$ cat config.mk
export PLATFORM = ihp-sg13g2
export DESIGN_NAME = asynchronous_fifo_write_controller
export DESIGN_NICKNAME = d
export VERILOG_FILES = /design/src/rtl/asynchronous_fifo_write_controller.sv
export SDC_FILE = /design/constraint.sdc
export NUM_CORES = 1
export LEC_CHECK = 0
export BUFFER_PORTS_ARGS = -buffer_cell sg13g2_buf_2
export CORE_ASPECT_RATIO = 0.6
export CORE_UTILIZATION = 50
export DETAILED_ROUTE_END_ITERATION = 16
export PLACE_DENSITY = 0.81
export SLEW_MARGIN = 20
export SYNTH_ARGS = -nofsm -noshare
export SYNTH_HDL_FRONTEND = slang
export SYNTH_SLANG_ARGS = --single-unit
$ cat constraint.sdc
create_clock -name clock -period 2.6 [get_ports clock]
set_input_delay 0 -clock clock [delete_from_list [all_inputs] [get_ports clock]]
set_output_delay 0 -clock clock [all_outputs]
set_load 0.05 [all_outputs]
$ cat src/rtl/asynchronous_fifo_write_controller.sv
// rtl/asynchronous_fifo_write_controller.sv - write-domain half of a dual-clock FIFO
module asynchronous_fifo_write_controller #(
  parameter int DATA_WIDTH            = 16,
  parameter int DATA_DEPTH            = 4096,
  parameter int ALMOST_FULL_THRESHOLD = DATA_DEPTH - 16,
  localparam int AW                   = $clog2(DATA_DEPTH)
) (
  input  logic                  clock,
  input  logic                  reset_n,
  input  logic                  write_enable,
  input  logic [DATA_WIDTH-1:0] write_data,
  input  logic [AW-1:0]         read_pointer_gray,
  output logic                  memory_write_enable,
  output logic [AW-1:0]         memory_write_address,
  output logic [DATA_WIDTH-1:0] memory_write_data,
  output logic [AW-1:0]         write_pointer_gray,
  output logic                  full,
  output logic                  almost_full,
  output logic [AW-1:0]         fill_level,
  output logic                  overflow
);

  localparam logic [AW-1:0] ONE          = {{(AW-1){1'b0}}, 1'b1};
  localparam logic [AW:0]   AF_THRESHOLD = (AW+1)'(ALMOST_FULL_THRESHOLD);

  logic [AW-1:0] write_pointer;
  logic [AW-1:0] next_write_pointer;
  logic [AW-1:0] next_fill;
  logic [AW-1:0] read_sync_1;
  logic [AW-1:0] read_sync_2;
  logic [AW-1:0] rd_sync;
  logic          accept;

  assign accept               = reset_n && write_enable && !full;
  assign memory_write_enable  = accept;
  assign memory_write_address = write_pointer;
  assign memory_write_data    = write_data;
  assign next_write_pointer   = accept ? write_pointer + ONE : write_pointer;
  assign next_fill            = next_write_pointer - rd_sync;

  // Gray-to-binary: each bit is the XOR of all Gray bits at and above it.
  always_comb begin
    rd_sync = '0;
    rd_sync[AW-1] = read_sync_2[AW-1];
    for (int i = AW - 2; i >= 0; i--) begin
      rd_sync[i] = rd_sync[i+1] ^ read_sync_2[i];
    end
  end

  // Flags use the post-write pointer and a lagging read pointer, so they can
  // only err on the pessimistic side; one slot is kept empty to separate full from empty.
  always_ff @(posedge clock) begin
    if (!reset_n) begin
      write_pointer      <= '0;
      write_pointer_gray <= '0;
      read_sync_1        <= '0;
      read_sync_2        <= '0;
      full               <= 1'b0;
      almost_full        <= 1'b0;
      fill_level         <= '0;
      overflow           <= 1'b0;
    end else begin
      write_pointer      <= next_write_pointer;
      write_pointer_gray <= next_write_pointer ^ (next_write_pointer >> 1);
      read_sync_1        <= read_pointer_gray;
      read_sync_2        <= read_sync_1;
      full               <= (next_write_pointer + ONE) == rd_sync;
      almost_full        <= {1'b0, next_fill} >= AF_THRESHOLD;
      fill_level         <= next_fill;
      if (write_enable && full) begin
        overflow <= 1'b1;
      end
    end
  end

endmodule

==> out/qor.txt, run 1 <==
PortBufs: 54
register area share after synthesis: 0.4495
max-fanout violation count: 1
Critical Path Sink Type: flip-flop
clock sink total: 62
Tightest Pin Transition: 0.2726 ns
Final Setup Violations: 0
Synth cell types: 28
status: complete, but fails checks
Metal4 wire len: 375 um
Pwr per Cell Area: 358.2 nW/um^2
CP max stage delay: 0.23 ns
Avg WL per Cell: 21.60 um
crit path launch type: flip-flop
CP cell instances: xnor2_1 > xor2_1 > xnor2_1 > xnor2_1 > buf_2 > a221oi_1 > a21oi_2 > a221oi_1 > nor3_2 > o21ai_1 > buf_1 > a21oi_1 > o21ai_1 > xnor2_1 > nor4_2
via count: 3140
first-pass GRT wire length: 20050 um
Slew Viols, Final: 0
Die H: 125.0 um
worst hold path class: primary input to output pin
Worst-Skew Late Latency: 0.30 ns
Crit Path Class: flip-flop to flip-flop
DRT antenna net count: 0
dominant cells by area after synthesis: dfrbpq_1 45%, xnor2_1 12%, nor2_1 6.3%, buf_1 5.4%, xor2_1 5.4%
Clk pwr share: 0.404
NumNets Final: 626
mapped cell area: 6757 um^2
worst clock skew: 0.01223 ns
normalized max-slew margin: 0.8913
area leader, netlist: dfrbpq_1
warning count from the yosys run: 1
max capacitance violation total: 0
antenna cells: 0
die area: 23140 um^2
worst vdd ir: 4.709 mV
Root Buffer: buf_8
initial antenna violation count: 0
CP top delay family: compound AO/OA/AOI/OAI gates
Worst-path clk slew: 0.03 ns
cell area after layout: 8838 um^2
Hold Crit Depth: 0
post-DR vias/cell: 5.277
drt drc: 0
worst path arrival time: 2.62 ns
Max clock buf depth: 2
GRT Overall Usage: 0.07599
GP Congestion: 0.5069
LEAKAGE: 320.2 nW
CTS tree: done
switch share: 0.2128
Tcrit/Tclk final: 0.9504
most numerous cell on the critical path: xnor2_1
Layout Area Growth over Synthesis: 30.80%
Pint: 2.492 mW
Worst Reg-to-Reg Cells: 15
final-report hold violation count: 0
Mean Syn Cell Area: 15.71 um^2
failing checks: max-fanout violations
final core utilization: 0.6788
initial drt markers: 177
NetSw: 673.7 uW
Metal3 Wirelength: 6170 um
I/O pin cnt: 87
first-pass iteration count of the detailed router: 4
worst endpoint required time: 2.75 ns
hpwl dp: 9596 um
combinational power share: 0.160
CP bufs+invs: 2
GR Overflow Total: 0
critical path fanouts, max: 6
Period minus WS final: 2.471 ns
total core area: 13020 um^2
Cell Rows: 23
wl on Metal2: 6305 um
Clock H-tree levels: 4
top-area cell type share of the netlist area: 0.4495
vias in the first global route: 3226
Synth Instances: 430
ys flop type: dfrbpq_1
die width: 185.1 um
Fmax: 404.7 MHz
CP max-delay cell: a221oi_1
number of buffers created by CTS: 17
Initial Util: 0.5190
WL final: 12850 um
Seq cells post-synth: 62
critical path depth: 15
DR top layer: Metal4
largest net degree at the start of global routing: 17
tapcell count: 0
sequential power share: 0.436
placed instance area: 7680 um^2
share of cells above drive strength 1: 0.1529
cells by family after synthesis:
logic type / synth area share
xor+xnor: 0.1697
flops: 0.4495
other cells: 0.001074
buf+inv: 0.06176
mux: 0.01880
simple gates: 0.2116
compound gates: 0.08752
power groups by stage:
stage | clock network, mW | registers [mW] | logic [mW]
floorplan | 0 | 1.46 | 0.303
global placement | 0 | 1.39 | 0.446
detailed placement | 0 | 1.39 | 0.456
CTS | 1.30 | 1.38 | 0.470
global route | 1.35 | 1.39 | 0.547
finish | 1.28 | 1.38 | 0.505
final timing paths:
path / start / end / slack (ns)
max reg2reg: read_sync_2[8] / almost_full / 0.13
min: write_data[3] / memory_write_data[3] / 0.00004
min reg2reg: read_sync_1[3] / read_sync_2[3] / 0.26
max: read_sync_2[8] / almost_full / 0.13
cells in the final DEF, fill, tap and decap left out, drive strengths merged, types with 5 or more instances in the layout:
master,n
buf,139
tiehi,62
dfrbpq,62
nor2,59
xnor2,54
and2,36
xor2,25
a21oi,21
o21ai,20
nand2,19
dlygate4sd3,13
inv,12
nor3,12
nand2b,9
a221oi,9
mux2,7
nand3b,6
nand3,6
nor4,5
metal layers:
layer,vias up,global-route usage
Metal1,1697,-
Metal2,1370,0.1705
Metal3,73,0.1345
Metal4,0,0.002327
Metal5,-,0
sequential cells by signal (all words and copies together) (netlist names):
| register | cells |
|---|---|
| read_sync_1 | 12 |
| overflow | 1 |
| almost_full | 1 |
| full | 1 |
| memory_write_address | 11 |
| read_sync_2 | 12 |
| fill_level | 12 |
| write_pointer_gray | 12 |
what timing repair did:
| action | CTS | global route |
|---|---|---|
| hold buffers | 13 | 0 |
| resized for setup | 0 | 8 |
| setup buffers | 0 | 20 |
| endpoints found under the setup margin | 0 | 5 |
| endpoints found under the hold margin | 13 | 0 |
final cells by class:
type                       instances  area [um^2]
inverter                          10        54.43
multi-input combinational        307         3313
fill                             647         4182
sequential                        62         3041
clock buffer                      17        749.3
clock inverter                     2        10.89
timing repair buffer             135         1219
tie                               62        450.0
stage by stage:
step           power (mW)  setup TNS [ns]  hold slack [ns]  setup WS, ns  cells
2_1_floorplan       1.765               0          0.09128       0.06491    491
3_3_place_gp        1.837               0        0.0001993        0.1617    543
3_5_place_dp        1.847               0        0.0001993       0.03003    543
4_1_cts             3.152               0        0.0001993      0.007326    575
5_1_grt             3.284         -0.1018        0.0004195      -0.07561    595
6_report            3.166               0       0.00003671        0.1289    595
worst reg2reg max path, stage delays in order, from the launching register on:
cell and delay (ns):
dfrbpq_2 0.22, xnor2_1 0.15, xor2_1 0.21, xnor2_1 0.15, xnor2_1 0.09, buf_2 0.12
a221oi_1 0.23, a21oi_2 0.08, a221oi_1 0.23, nor3_2 0.07, o21ai_1 0.17, buf_1 0.14
a21oi_1 0.07, o21ai_1 0.13, xnor2_1 0.13, nor4_2 0.15
synth_stat cells, types with 2 or more instances:
cell      count
dfrbpq_1     62
nor2_1       59
xnor2_1      54
buf_1        50
and2_1       36
xor2_1       25
a21oi_1      20
o21ai_1      20
nand2_1      19
inv_1        10
nor3_1       10
a221oi_1      9
nand2b_1      9
mux2_1        7
nand3_1       6
nand3b_1      6
a21o_1        4
and3_1        4
nor4_1        4
a22oi_1       3
nand4_1       3
nor3_2        2
or2_1         2
or3_1         2
No activity file was read; power rests on OpenSTA's default activity.
==> run 2: changes to the inputs <==
--- a/config.mk
+++ b/config.mk
@@ -6,10 +6,11 @@
 export NUM_CORES = 1
 export LEC_CHECK = 0
 export BUFFER_PORTS_ARGS = -buffer_cell sg13g2_buf_2
-export CORE_ASPECT_RATIO = 0.6
+export CAP_MARGIN = 10
 export CORE_UTILIZATION = 50
 export DETAILED_ROUTE_END_ITERATION = 16
 export PLACE_DENSITY = 0.81
+export SETUP_SLACK_MARGIN = 0.5
 export SLEW_MARGIN = 20
 export SYNTH_ARGS = -nofsm -noshare
 export SYNTH_HDL_FRONTEND = slang
==> run 2 against run 1 <==
  * The flow still finishes with violations (max-fanout violations)
  * Critical path depth grew 12
  * Utilization grew 1.3 points
  * Via count grew 13%
  * Combinational power grew 9.7%
  * Total power shrank 14%
  * Critical endpoint unchanged
  * Largest cell class unchanged
  * Largest power group unchanged
==> out/qor.txt, run 2 (synthesis gave the netlist of run 1 again) <==
WL final: 13430 um (was 12850 um)
post-DR vias/cell: 5.416 (was 5.277)
worst vdd ir: 4.217 mV (was 4.709 mV)
share of cells above drive strength 1: 0.1674 (was 0.1529)
wl on Metal2: 7254 um (was 6305 um)
most frequent cells in the layout: 109 x buf_1, 66 x buf_2, 62 x tiehi, 57 x nor2_1, 54 x xnor2_1 (was 63 x buf_2, 62 x tiehi, 60 x dfrbpq_1, 58 x buf_1, 56 x nor2_1)
Root Buffer: buf_4 (was buf_8)
via count: 3558 (was 3140)
largest net degree at the start of global routing: 17 (unchanged)
CTS tree: done (unchanged)
Metal4 wire len: 928 um (was 375 um)
most numerous cell on the critical path: buf_1 (was xnor2_1)
Period minus WS final: 2.517 ns (was 2.471 ns)
Finished Layout Cells: 657 (was 595)
CP bufs+invs: 20 (was 2)
Worst-Skew Late Latency: 0.34 ns (was 0.30 ns)
tapcell count: 0 (unchanged)
hold endpoint: memory_write_data[1] (was memory_write_data[3])
r2r endpoint: almost_full (unchanged)
Tcrit/Tclk final: 0.9683 (was 0.9504)
Pint: 2.121 mW (was 2.492 mW)
Cell Rows: 30 (was 23)
cell area after layout: 9074 um^2 (was 8838 um^2)
initial drt markers: 302 (was 177)
hold_sp: write_data[1] (was write_data[3])
total negative slack: 0 ns (unchanged)
GR Overflow Total: 0 (unchanged)
worst path arrival time: 2.72 ns (was 2.62 ns)
NumNets Final: 675 (was 626)
combinational power share: 0.202 (was 0.160)
hpwl dp: 8471 um (was 9596 um)
Clock H-tree levels: 4 (unchanged)
CP max-delay cell: dfrbpq_2 (was a221oi_1)
worst hold path class: primary input to output pin (unchanged)
drt drc: 0 (unchanged)
DRT antenna net count: 0 (unchanged)
placed instance area: 7617 um^2 (was 7680 um^2)
worst r2r src: read_sync_2[11] (was read_sync_2[8])
critical path fanouts, max: 2 (was 6)
Metal3 Wirelength: 5219 um (was 6170 um)
total core area: 13120 um^2 (was 13020 um^2)
sequential power share: 0.504 (was 0.436)
Clk pwr share: 0.293 (was 0.404)
antenna cells: 0 (unchanged)
worst endpoint required time: 2.80 ns (was 2.75 ns)
max-fanout violation count: 1 (unchanged)
LEAKAGE: 311.0 nW (was 320.2 nW)
Critical Path Sink Type: flip-flop (unchanged)
Tightest Pin Transition: 0.2619 ns (was 0.2726 ns)
Slew Viols, Final: 0 (unchanged)
RSZ-0062 raised after global routing: yes
Crit Path Class: flip-flop to flip-flop (unchanged)
reg-to-reg setup timing slack: 0.08 ns (was 0.13 ns)
die width: 151.3 um (was 185.1 um)
die area: 22880 um^2 (was 23140 um^2)
initial antenna violation count: 0 (unchanged)
first-pass iteration count of the detailed router: 4 (unchanged)
CP startpoint: read_sync_2[11] (was read_sync_2[8])
commonest non-fill, non-tap cell in the layout: buf_1 (was buf_2)
clock sink total: 62 (unchanged)
Worst Reg-to-Reg Cells: 27 (was 15)
status: complete, but fails checks (unchanged)
failing checks: max-fanout violations (unchanged)
fill cell count: 623 (was 647)
Avg WL per Cell: 20.44 um (was 21.60 um)
Initial Util: 0.5151 (was 0.5190)
PortBufs: 54 (unchanged)
CP max stage delay: 0.19 ns (was 0.23 ns)
first-pass GRT wire length: 21610 um (was 20050 um)
Max clock buf depth: 2 (unchanged)
switch share: 0.2249 (was 0.2128)
vias in the first global route: 3463 (was 3226)
final-report hold violation count: 0 (unchanged)
Hold Crit Depth: 0 (unchanged)
normalized max-slew margin: 0.8956 (was 0.8913)
Pwr per Cell Area: 301.6 nW/um^2 (was 358.2 nW/um^2)
GP Congestion: 0.5026 (was 0.5069)
Fmax: 397.2 MHz (was 404.7 MHz)
worst clock skew: 0.008342 ns (was 0.01223 ns)
Cells after DPL: 532 (was 543)
NetSw: 615.5 uW (was 673.7 uW)
Layout Area Growth over Synthesis: 34.29% (was 30.80%)
crit path launch type: flip-flop (unchanged)
I/O pin cnt: 87 (unchanged)
max capacitance violation total: 0 (unchanged)
number of buffers created by CTS: 17 (unchanged)
GRT Overall Usage: 0.08180 (was 0.07599)
Die H: 151.3 um (was 125.0 um)
CP top delay family: buffers and inverters (was compound AO/OA/AOI/OAI gates)
Final Power: 2.736 mW (was 3.166 mW)
Worst-path clk slew: 0.03 ns (about the same)
Final Setup Violations: 0 (unchanged)
## run 2: cell types whose count changed in the layout (fill, tap and decap cells not counted), moves of 7 or more
cell	change
dfrbpq_2	+7
buf_16	-16
buf_8	+16
dfrbpq_1	-7
buf_1	+51
dlygate4sd3_1	+7
## run 2: power by group through the flow
| stage | Combinational (mW) | Sequential (mW) | Clock [mW] |
|---|---|---|---|
| finish | 0.554 | 1.38 | 0.803 |
| global route | 0.597 | 1.38 | 0.874 |
| global placement | 0.439 | 1.39 | 0 |
| detailed placement | 0.448 | 1.39 | 0 |
| CTS | 0.520 | 1.38 | 0.822 |
| floorplan | 0.304 | 1.46 | 0 |
## run 2: layout make-up
class                      count  area [um^2]  area share
tie                           62        450.0     0.04959
clock inverter                 2        10.89    0.001200
clock buffer                  30        486.3     0.05359
sequential                    62         3054      0.3365
timing repair buffer         184         1660      0.1830
multi-input combinational    307         3357      0.3699
inverter                      10        56.25    0.006199
## run 2: worst max-delay path by stage
| stage | endpoint | slack, ns | depth (start not counted) |
|---|---|---|---|
| 2_1_floorplan | almost_full | 0.19 | 14 |
| 3_3_place_gp | almost_full | 0.16 | 13 |
| 3_5_place_dp | almost_full | 0.01 | 13 |
| 4_1_cts | almost_full | 0.33 | 27 |
| 5_1_grt | almost_full | -0.08 | 27 |
| 6_report | almost_full | 0.08 | 27 |
## run 2: per-stage QoR
step	setup WS (ns)	hold slack (ns)	utilization
4_1_cts	0.3284	0.0001993	0.6795
2_1_floorplan	0.1858	0.09128	-
6_report	0.08254	0.00004359	0.6917
5_1_grt	-0.08461	0.0003523	0.6917
3_5_place_dp	0.01199	0.0001993	0.5806
3_3_place_gp	0.1591	0.0001993	0.5806
## run 2: timing repair
item                                   4_1_cts  5_1_grt
setup buffers                               58       15
resized for setup                           14        7
setup endpoints to repair                    7        8
pin swaps                                   32       17
hold buffers                                20        0
endpoints found under the hold margin       15        0
gates cloned                                 0        0
## run 2: worst reg2reg max path, stage delays in order (launching register included)
cell and delay [ns]:
dfrbpq_2 0.19, xnor2_1 0.09, buf_1 0.09, xor2_1 0.13, buf_1 0.11, buf_1 0.08
buf_1 0.07, buf_1 0.07, buf_1 0.06, buf_1 0.06, buf_1 0.08, buf_1 0.07
buf_1 0.07, buf_1 0.07, buf_1 0.07, buf_1 0.07, buf_1 0.06, buf_1 0.06
buf_1 0.07, buf_1 0.08, buf_1 0.06, buf_1 0.06, buf_2 0.08, nand4_1 0.11
a21o_1 0.14, nand3b_1 0.05, nand3b_1 0.12, nor4_2 0.10
## run 2: per-layer routing
layer	track usage	part of all wire
Metal2	0.2199	0.54
Metal5	0	0.0022
Metal4	0.008709	0.069
Metal3	0.1131	0.39
